[config.mk]
export PLATFORM = asap7
export DESIGN_NAME = filter_bank
export DESIGN_NICKNAME = d
export VERILOG_FILES = /design/src/rtl/filter_bank_pkg.sv /design/src/rtl/filter_bank_channel.sv /design/src/rtl/filter_bank.sv
export SDC_FILE = /design/constraint.sdc
export NUM_CORES = 2
export LEC_CHECK = 0
export ABC_AREA = 1
export BUFFER_PORTS_ARGS = -buffer_cell BUFx2_ASAP7_75t_R
export CORE_MARGIN = 1
export CORE_UTILIZATION = 60
export CORNER = TC
export DETAILED_ROUTE_END_ITERATION = 16
export HOLD_SLACK_MARGIN = 6.0
export PLACE_DENSITY = 0.79
export SLEW_MARGIN = 30
export SYNTH_ARGS = -nofsm -noshare
export SYNTH_HDL_FRONTEND = slang
export SYNTH_HIERARCHICAL = 1
export SYNTH_MINIMUM_KEEP_SIZE = 0
export SYNTH_SLANG_ARGS = --single-unit
[constraint.sdc]
# times in ps, capacitances in fF
create_clock -name clk -period 1149 [get_ports clk]
set_clock_uncertainty 20 [all_clocks]
set_input_delay 229.8 -clock clk [delete_from_list [all_inputs] [get_ports clk]]
set_output_delay 229.8 -clock clk [all_outputs]
set_load 3 [all_outputs]
[src/rtl/filter_bank_pkg.sv]
// Shared settings for the multi-channel filter bank: sample width, channel count
// and the run-time filter mode encoding.
package filter_bank_pkg;

    localparam int SIZE_ADC_DATA       = 12;
    localparam int SIZE_FILTER_BANK_CH = 4;

    typedef enum logic [1:0] {
        FM_BYPASS = 2'd0,
        FM_SUM    = 2'd1,
        FM_DIFF   = 2'd2,
        FM_BASE   = 2'd3
    } filter_mode_t;

    // Signed width that holds every mode result without loss for a given delay depth.
    function automatic int full_out_width(input int depth);
        return SIZE_ADC_DATA + $clog2(depth) + 1;
    endfunction

endpackage

[src/rtl/filter_bank_channel.sv]
// One filter-bank lane: delay line, running sum, stage-1 registers and the
// stage-2 mode mux with optional output clamp.
module filter_bank_channel
    import filter_bank_pkg::*;
#(
    parameter int DEPTH = 16,
    parameter int OUT_W = SIZE_ADC_DATA + $clog2(DEPTH) + 1
) (
    input  logic                     clk,
    input  logic                     reset_i,
    input  logic                     clear_i,
    input  logic                     shift_i,
    input  logic                     load_i,
    input  logic [1:0]               mode_i,
    input  logic [SIZE_ADC_DATA-1:0] x_i,
    output logic [OUT_W-1:0]         y_o,
    output logic                     sat_o
);

    localparam int A_W  = SIZE_ADC_DATA;
    localparam int L_W  = $clog2(DEPTH);
    localparam int S_W  = A_W + L_W;
    localparam int FW   = S_W + 1;

    logic [A_W-1:0] dl_q [DEPTH];
    logic [A_W-1:0] x_q;
    logic [A_W-1:0] d_q;
    logic [S_W-1:0] sum_q;
    logic [S_W-1:0] sum_d;

    // The sum is a window of DEPTH unsigned samples, so it cannot exceed S_W bits.
    assign sum_d = sum_q + S_W'(x_i) - S_W'(dl_q[DEPTH-1]);

    always_ff @(posedge clk) begin
        if (reset_i || clear_i) begin
            for (int i = 0; i < DEPTH; i++) begin
                dl_q[i] <= '0;
            end
            sum_q <= '0;
            x_q   <= '0;
            d_q   <= '0;
        end else if (shift_i) begin
            dl_q[0] <= x_i;
            for (int i = 1; i < DEPTH; i++) begin
                dl_q[i] <= dl_q[i-1];
            end
            sum_q <= sum_d;
            x_q   <= x_i;
            d_q   <= dl_q[DEPTH-1];
        end
    end

    logic signed [FW-1:0] x_s;
    logic signed [FW-1:0] d_s;
    logic signed [FW-1:0] s_s;
    logic signed [FW-1:0] m_s;
    logic signed [FW-1:0] y_full;
    logic [OUT_W-1:0]     y_sat;
    logic                 sat_c;

    assign x_s = signed'(FW'(x_q));
    assign d_s = signed'(FW'(d_q));
    assign s_s = signed'(FW'(sum_q));
    assign m_s = signed'(FW'(sum_q >> L_W));

    always_comb begin
        y_full = x_s;
        case (filter_mode_t'(mode_i))
            FM_BYPASS: y_full = x_s;
            FM_SUM:    y_full = s_s;
            FM_DIFF:   y_full = x_s - d_s;
            FM_BASE:   y_full = x_s - m_s;
            default:   y_full = x_s;
        endcase
    end

    generate
        if (OUT_W < FW) begin : g_clamp
            localparam int                   MAX_I = (1 << (OUT_W - 1)) - 1;
            localparam logic signed [FW-1:0] Y_MAX = FW'(MAX_I);
            localparam logic signed [FW-1:0] Y_MIN = FW'(-MAX_I - 1);

            always_comb begin
                sat_c = 1'b0;
                y_sat = y_full[OUT_W-1:0];
                if (y_full > Y_MAX) begin
                    y_sat = Y_MAX[OUT_W-1:0];
                    sat_c = 1'b1;
                end else if (y_full < Y_MIN) begin
                    y_sat = Y_MIN[OUT_W-1:0];
                    sat_c = 1'b1;
                end
            end
        end else begin : g_extend
            assign y_sat = OUT_W'(y_full);
            assign sat_c = 1'b0;
        end
    endgenerate

    // Stage 2 only updates on a qualified output so the word holds between strobes.
    always_ff @(posedge clk) begin
        if (reset_i) begin
            y_o   <= '0;
            sat_o <= 1'b0;
        end else if (load_i) begin
            y_o   <= y_sat;
            sat_o <= sat_c;
        end
    end

endmodule

[src/rtl/filter_bank.sv]
// Multi-channel running-sum shaper: shared fill counter, mode register and
// valid pipeline around NUM_CH identical channel datapaths.
module filter_bank
    import filter_bank_pkg::*;
#(
    parameter int NUM_CH = SIZE_FILTER_BANK_CH,
    parameter int DEPTH  = 16,
    parameter int OUT_W  = SIZE_ADC_DATA + $clog2(DEPTH) + 1
) (
    input  logic                            clk,
    input  logic                            reset,
    input  logic                            clear,
    input  logic [1:0]                      mode,
    input  logic                            in_valid,
    input  logic [NUM_CH*SIZE_ADC_DATA-1:0] in_data,
    output logic                            out_valid,
    output logic [NUM_CH*OUT_W-1:0]         out_data,
    output logic [NUM_CH-1:0]               sat_flag
);

    localparam int                FILL_W    = $clog2(DEPTH + 1);
    localparam logic [FILL_W-1:0] FILL_FULL = FILL_W'(DEPTH);

    logic [FILL_W-1:0] fill_q;
    logic [FILL_W-1:0] fill_d;
    logic              v1_q;
    logic              v1_d;
    logic              v2_q;
    logic              v2_d;
    filter_mode_t      mode_q;
    filter_mode_t      mode_d;
    logic              accept;
    logic              load_s2;

    // clear wins over a coincident sample and kills whatever sits in stage 1.
    assign accept  = in_valid & ~clear;
    assign load_s2 = v1_q & ~clear;

    always_comb begin
        fill_d = fill_q;
        mode_d = mode_q;
        v1_d   = accept && (fill_q == FILL_FULL);
        v2_d   = load_s2;
        if (clear) begin
            fill_d = '0;
        end else if (accept) begin
            mode_d = filter_mode_t'(mode);
            if (fill_q != FILL_FULL) begin
                fill_d = fill_q + FILL_W'(1);
            end
        end
    end

    always_ff @(posedge clk) begin
        if (reset) begin
            fill_q <= '0;
            v1_q   <= 1'b0;
            v2_q   <= 1'b0;
            mode_q <= FM_BYPASS;
        end else begin
            fill_q <= fill_d;
            v1_q   <= v1_d;
            v2_q   <= v2_d;
            mode_q <= mode_d;
        end
    end

    assign out_valid = v2_q;

    genvar gi;
    generate
        for (gi = 0; gi < NUM_CH; gi++) begin : g_ch
            filter_bank_channel #(
                .DEPTH (DEPTH),
                .OUT_W (OUT_W)
            ) u_ch (
                .clk     (clk),
                .reset_i (reset),
                .clear_i (clear),
                .shift_i (accept),
                .load_i  (load_s2),
                .mode_i  (mode_q),
                .x_i     (in_data[gi*SIZE_ADC_DATA +: SIZE_ADC_DATA]),
                .y_o     (out_data[gi*OUT_W +: OUT_W]),
                .sat_o   (sat_flag[gi])
            );
        end
    endgenerate

endmodule

== Yosys cells after proc, flatten, opt, wreduce, memory -nomap -nowiden ==
Memories as Yosys holds them, arrays and structs flattened.
Index checks and enable logic that the tools add are counted.

* Reductions and logical operators: 6
* Muxes and demuxes: 73
* Bitwise logic cells: 67
* Add/subtract/negate cells: 17
* Eq/ne operators: 5

{| class="wikitable"
|+ Operator list
! cell !! count
|-
| $mux 12 || 64
|-
| $pmux 17 s4 || 4
|-
| $sub 12x12->13 || 8
|-
| $add 16x12->16 || 4
|-
| $or 1x1->1 || 64
|-
| $sub 16x12->16 || 4
|-
| $add 5x1->5 const B || 1
|-
| $eq 5x5->1 const B || 1
|-
| $mux 1 || 5
|-
| $ne 5x5->1 const B || 1
|-
| $eq 2x2->1 const B || 2
|-
| $reduce_and 2->1 || 2
|-
| $and 1x1->1 || 2
|-
| $eq 2x1->1 const B || 1
|-
| $logic_not 2->1 || 1
|-
| $reduce_or 2->1 || 1
|-
| $logic_and 1x1->1 || 1
|-
| $logic_or 1x1->1 || 1
|-
| $not 1->1 || 1
|}

* Input bits: 54
* Memories kept: 4
* Flip-flop bits (word level): 237
* Bits in writable memories: 768

{| class="wikitable"
|+ Memory list
! memory !! depth !! width !! rd ports !! clocked after Yosys merged registers in !! wr ports !! RTL line !! RTL
|-
| g_ch[0].u_ch.dl_q || 16 || 12 || 16 || 0 || 16 || filter_bank_channel.sv:25 || <nowiki>logic [A_W-1:0] dl_q [DEPTH];</nowiki>
|-
| g_ch[1].u_ch.dl_q || 16 || 12 || 16 || 0 || 16 || filter_bank_channel.sv:25 ||
|-
| g_ch[2].u_ch.dl_q || 16 || 12 || 16 || 0 || 16 || filter_bank_channel.sv:25 ||
|-
| g_ch[3].u_ch.dl_q || 16 || 12 || 16 || 0 || 16 || filter_bank_channel.sv:25 ||
|}

== Longest topological paths before layout ==
* Depth in word-level cells: 6
* Gate-level depth with buffers: 13
* Depth with buffers taken out: 13

== Modules after synthesis ==
The synthesis kept the hierarchy.

{| class="wikitable"
|+ Modules (own cells, without submodules)
! module !! instances !! cells an instance !! seq. area each (um2) !! area an instance (um2)
|-
| filter_bank_channel at g_ch[0].u_ch ... || 2 || 1257 || 72.608 || 166.256
|-
| filter_bank_channel at g_ch[2].u_ch || 1 || 1291 || 72.608 || 169.770
|-
| filter_bank_channel at g_ch[3].u_ch || 1 || 1280 || 72.608 || 166.212
|-
| filter_bank || 1 || 57 || 2.624 || 7.115
|}

== Least setup slack after synthesis ==
No wires, ideal clock.

* Path kind: input port to flip-flop
* Start point: input in_data[37]
* End point: register g_ch[3].u_ch.sum_q[10]
* Path slack: 582.5 ps
* Library setup time: 20.7 ps
* Arrival: 525.7 ps
* Stages on the path: 12
* Cells stage by stage: INVx1 > FAx1 > INVx1 > FAx1 > INVx1 > NOR2x1 > OA21x2 > AOI21x1 > INVx2 > AO21x1 > AND2x2 > OAI21x1

* Word-level cells in the longest chain between the ends: 2

{| class="wikitable"
|+ RTL lines
! element !! RTL line !! RTL
|-
| from (decl) || filter_bank.sv:15 || <nowiki>input logic [NUM_CH*SIZE_ADC_DATA-1:0] in_data,</nowiki>
|-
| $add 16x12->16 || filter_bank_channel.sv:32 || <nowiki>assign sum_d = sum_q + S_W'(x_i) - S_W'(dl_q[DEPTH-1]);</nowiki>
|-
| $sub 16x12->16 || filter_bank_channel.sv:32 ||
|-
| to (signal assigned) || filter_bank_channel.sv:47 || <nowiki>sum_q <= sum_d;</nowiki>
|-
| to (decl) || filter_bank_channel.sv:28 || <nowiki>logic [S_W-1:0] sum_q;</nowiki>
|}

Every way passes these cells.
A chain may end at the register's enable or synchronous reset.

== Worst setup path after layout ==
* Start point: input reset
* End point: register g_ch[1].u_ch.sum_q[3]

* Word-level cells in the longest chain between the ends: 1

{| class="wikitable"
|+ RTL lines
! element !! RTL line !! RTL
|-
| from (decl) || filter_bank.sv:11 || <nowiki>input logic reset,</nowiki>
|-
| $logic_or 1x1->1 || filter_bank_channel.sv:35 || <nowiki>if (reset_i || clear_i) begin</nowiki>
|-
| to (signal assigned) || filter_bank_channel.sv:47 ||
|-
| to (decl) || filter_bank_channel.sv:28 ||
|}

Every way passes these cells.

==> metrics.sh <==
UNREPAIRED_SETUP_ENDPOINTS_AFTER_GLOBAL_ROUTING='no'
CRITPATHKIND='in2reg'
R2R-END='g_ch[3].u_ch/y_o[0]'
DRT_PASS1_ITERATIONS=4
FP_ROWS=123
CRITICAL_PATH.STARTPOINT_TYPE='primary input'
STDCELL_AREA_UM2=703.7
PRE_CTS_SLACK_PS=455.9
DRIVE_ABOVE_1_SHARE_PCT=13.71
CTS_RESIZED=0
HOLD_DEPTH=1
DIE_W_UM=35.56
YS_SEQ_AREA_SHARE_PCT=43.38
POST_CTS_HOLD_BUFFER_COUNT=0
LAYOUT.FILLER_CELLS=5568
TOTALWIRELENGTH_MM=11.25
DETAIL_ROUTE.WL_PER_CELL_UM=2.061
FIRST_ITER_VIOLATIONS=1218
SLEW-LIMIT-HEADROOM_PCT=26.85
HOLDCRITPATHCLASS='reg2reg'
CRIT_PATH_MAX_FANOUT=101
CRITICAL-PATH-TOP-DELAY-FAMILY='buffers and inverters'
VIAS_AFTER_DETAILED_ROUTING=40890
PERIOD_MINUS_SLACK_PS=599.3
M4WIRELENGTH_UM=964
NUMPORTBUFFERS=122
CTS-ROOT-BUF='BUFx8_ASAP7_75t_R'
SYNTH-SIMPLE-AREA-SHARE_PCT=10.56
LAYOUT.CELLS.MOST_COMMON_LIST='1212 x INVx1_ASAP7_75t_R, 1005 x DFFHQNx1_ASAP7_75t_R, 855 x AO22x1_ASAP7_75t_R'
GRT_MAX_DEGREE=225
SYNTH_FA_HA_AREA_SHARE_PCT=1.944
MULTI_INPUT_COMB_AREA_UM2=308.4
SLOWEST_STAGE='BUFx3_ASAP7_75t_R'
REG2REG_DEPTH=6
SETUP-VIOLATIONS-FINAL=0
SYNTHCELLS=5142
P_LEAK_nW=601.3
AVGSYNTHCELLAREA_UM2=0.1314
SYNTHXORXNORAREAFRAC_PCT=2.935
AVGVIACOUNTPERCELL=7.495
FINAL_MIN_PERIOD_OVER_CLOCK_PERIOD_PCT=52.16
IOPINCOUNT=127
ARRIVAL_PS=672
CTS.HTREE.LEVELS=2
WL_M2_MM=4.686
MAPPEDNETLISTAREA_UM2=675.6
SYNTHTOLAYOUTAREAGROWTH_PCT=4.156
CRITICAL_PATH.MAX_STAGE_DELAY_PS=86
GRT_OVERFLOW_TOTAL=0
WORST_SLEW_PIN_SLEW_PS=234.1
WORST_SKEW_PAIR.LATE_LATENCY_PS=108
SYNTHDISTINCTLIBCELLS=43
YS_SEQ_ELEMENTS=1005
DRC=0
DIE-AREA_UM2=1264
WORSTSETUPPATHDEPTH=7
CTS.PATH.MAX_BUFFERS=3
PWR_DENSITY_CELL_nW_PER_UM2=2833
PLACE_HPWL_MM=8.139
NNETSFINAL=5218
ROUTE.M3.WL_MM=5.369
TOP_SIGNAL_LAYER_USED='M7'
GPL.FINAL_WEIGHTED_CONGESTION=0.5933
TIMING_MAX_TRANSITION_VIOLATIONS_FINAL=0
CLKSLEWWORSTSETUPHOLDPATHS_PS=18
FMAX_MHz=1669
HOLD-PATH-ENDPOINT='g_ch[2].u_ch/d_q[9]'
DESIGN.CORE.AREA_UM2=1112
YOSYSWARNINGS=36
WORST_PATH_CELL_TRACE='BUFx2, BUFx3, NOR2x1, AND2x2, BUFx6f, BUFx24, AO32x1'
HOLD_VIOL=0
FINALSETUPTNS_PS=0
DIE-HEIGHT_UM=35.56
MAX_CAP_VIOL=0
DRTANTENNAVIOLNETS=0
TRITONCTS='built'
STATUS='finished clean'
SYNTH-MAIN-FF-CELL='DFFHQNx1_ASAP7_75t_R'
VDD_IR_DROP_MAX_V=0.001885
LARGEST_FAMILY_OF_LOGIC_CELLS_BY_SYNTHESIZED_AREA='compound AO/OA/AOI/OAI gates'
CLOCK_SINKS=1005
SYN_NETS=5252
GRT_FIRST_PASS_WIRELENGTH_MM=18.10
CRITICAL_PATH.ENDPOINT_TYPE='flip-flop'
CP.REQUIRED_PS=1222
LAYOUT_COMMONEST_CELL='INVx1_ASAP7_75t_R'
CRITICAL_PATH_BUF_INV_COUNT=4
FINAL_CRITICAL_PATH_SETUP_SLACK_PS=549.7
GRT_PASS1_VIAS=36990
SEQCELLAREA_UM2=293.1
TRITONCTS.NUM_BUFFERS=51
FLOORPLAN.INITIALDENSITY_PCT=60.76
GRT_UTIL_ALL_LAYERS_PCT=10.48
PLACEMENT_CELL_AREA_UM2=677.6
INSERTEDDIODECOUNT=0
R2R-START='v1_q'
SHARE_OF_SYNTHESIZED_REGISTERS_CARRYING_AN_ASYNC_SET_OR_RESET_PCT=0
SYNTH-COMPOUND-AREA-SHARE_PCT=30.21
R2R_SETUP_SLACK_PS=710
HOLD_START='g_ch[2].u_ch/dl_q[0][189]'
POSTCTSSETUPBUFFERS=0
where the power goes:
group	internal, mW	switching [mW]	total, mW
combinational	0.0871	0.146	0.234
clock	0.354	0.356	0.710
sequential	1.04	0.00822	1.05
total	1.48	0.511	1.99
layout make-up:
type	instances	share of cell area, %
Clock buffer	75	2.716
Clock inverter	18	0.3502
Inverter	1259	7.944
Multi-Input combinational cell	2634	43.83
Sequential cell	1005	41.65
Tap cell	308	1.276
Tie cell	4	0.02486
Timing Repair Buffer	153	2.217
flip-flops by register name, indices dropped and copies added (netlist names):
signal and flops:
g_ch.u_ch/x_q 48, g_ch.u_ch/sum_q 64, g_ch.u_ch/y_o 68, fill_q 5, g_ch.u_ch/dl_q 768, g_ch.u_ch/d_q 48
mode_q 2, v1_q 1, out_valid 1
Yosys cell counts, types with 4 or more instances:
cell	n	area (um2)
AND2x2_ASAP7_75t_R	141	12.33
AND2x4_ASAP7_75t_R	5	0.7290
AND3x1_ASAP7_75t_R	19	1.662
AO21x1_ASAP7_75t_R	169	14.78
AO21x2_ASAP7_75t_R	4	0.4082
AO221x1_ASAP7_75t_R	18	2.624
AO22x1_ASAP7_75t_R	855	112.2
AO32x1_ASAP7_75t_R	19	2.216
AOI21x1_ASAP7_75t_R	268	31.26
AOI221x1_ASAP7_75t_R	15	3.062
AOI22x1_ASAP7_75t_R	8	1.166
BUFx2_ASAP7_75t_R	224	16.33
BUFx3_ASAP7_75t_R	8	0.6998
BUFx4f_ASAP7_75t_R	4	0.4666
BUFx6f_ASAP7_75t_R	4	0.5832
DFFHQNx1_ASAP7_75t_R	1005	293.1
FAx1_ASAP7_75t_R	56	11.43
INVx1_ASAP7_75t_R	1212	53.01
INVx2_ASAP7_75t_R	37	2.158
INVx3_ASAP7_75t_R	10	0.7290
MAJx2_ASAP7_75t_R	13	1.706
NAND2x1_ASAP7_75t_R	252	22.04
NAND2x2_ASAP7_75t_R	13	1.895
NAND3x1_ASAP7_75t_R	12	1.925
NOR2x1_ASAP7_75t_R	245	21.43
NOR2x2_ASAP7_75t_R	14	2.041
NOR3x1_ASAP7_75t_R	7	1.123
OA211x2_ASAP7_75t_R	11	1.283
OA21x2_ASAP7_75t_R	67	6.838
OAI21x1_ASAP7_75t_R	188	21.93
OAI22x1_ASAP7_75t_R	39	5.686
OR2x2_ASAP7_75t_R	26	2.274
OR3x1_ASAP7_75t_R	36	3.149
OR4x1_ASAP7_75t_R	5	0.5103
TIELOx1_ASAP7_75t_R	4	0.1750
XNOR2x1_ASAP7_75t_R	5	0.8748
XNOR2x2_ASAP7_75t_R	38	6.094
XOR2x2_ASAP7_75t_R	78	12.51
routing by layer:
metal	GRT usage, %	vias to the layer above
M7	0	-
M3	20.61	1593
M4	2.103	167
M2	26.97	22570
M5	1.542	4
M6	0	2
M1	-	16560
cells by family (layout without fill, tap and decap cells):
family,after synthesis,after routing
buffers and inverters,1499,1505
AO/OA/AOI/OAI,1665,1665
flip-flops,1005,1005
other,4,4
adder cells (fa/ha/maj),69,69
XOR/XNOR,123,123
AND/OR/NAND/NOR,777,777
worst max-delay path by stage:
| stage | from | endpoint | slack (ps) |
|---|---|---|---|
| finish | reset | g_ch[1].u_ch/sum_q[3] | 550 |
| CTS | reset | g_ch[1].u_ch/sum_q[8] | 565 |
| detailed placement | reset | g_ch[1].u_ch/sum_q[7] | 456 |
| global placement | reset | g_ch[1].u_ch/sum_q[8] | 458 |
| global route | reset | g_ch[1].u_ch/sum_q[3] | 530 |
| floorplan | in_data[37] | g_ch[3].u_ch/sum_q[10] | 583 |
stage by stage:
stage | power (mW) | std cells | util [%] | hold WS (ps)
after global routing | 2.039 | 5456 | 63.29 | 27.35
after detailed placement | 1.319 | 5349 | 60.94 | 30.99
after CTS | 2.001 | 5442 | 62.88 | 26.91
after global placement | 1.316 | 5346 | 60.89 | 30.29
final | 1.994 | 5456 | 63.29 | 25.31
after floorplan | 1.297 | 5142 | - | 29.97
Power figures use the tool's default switching activity.
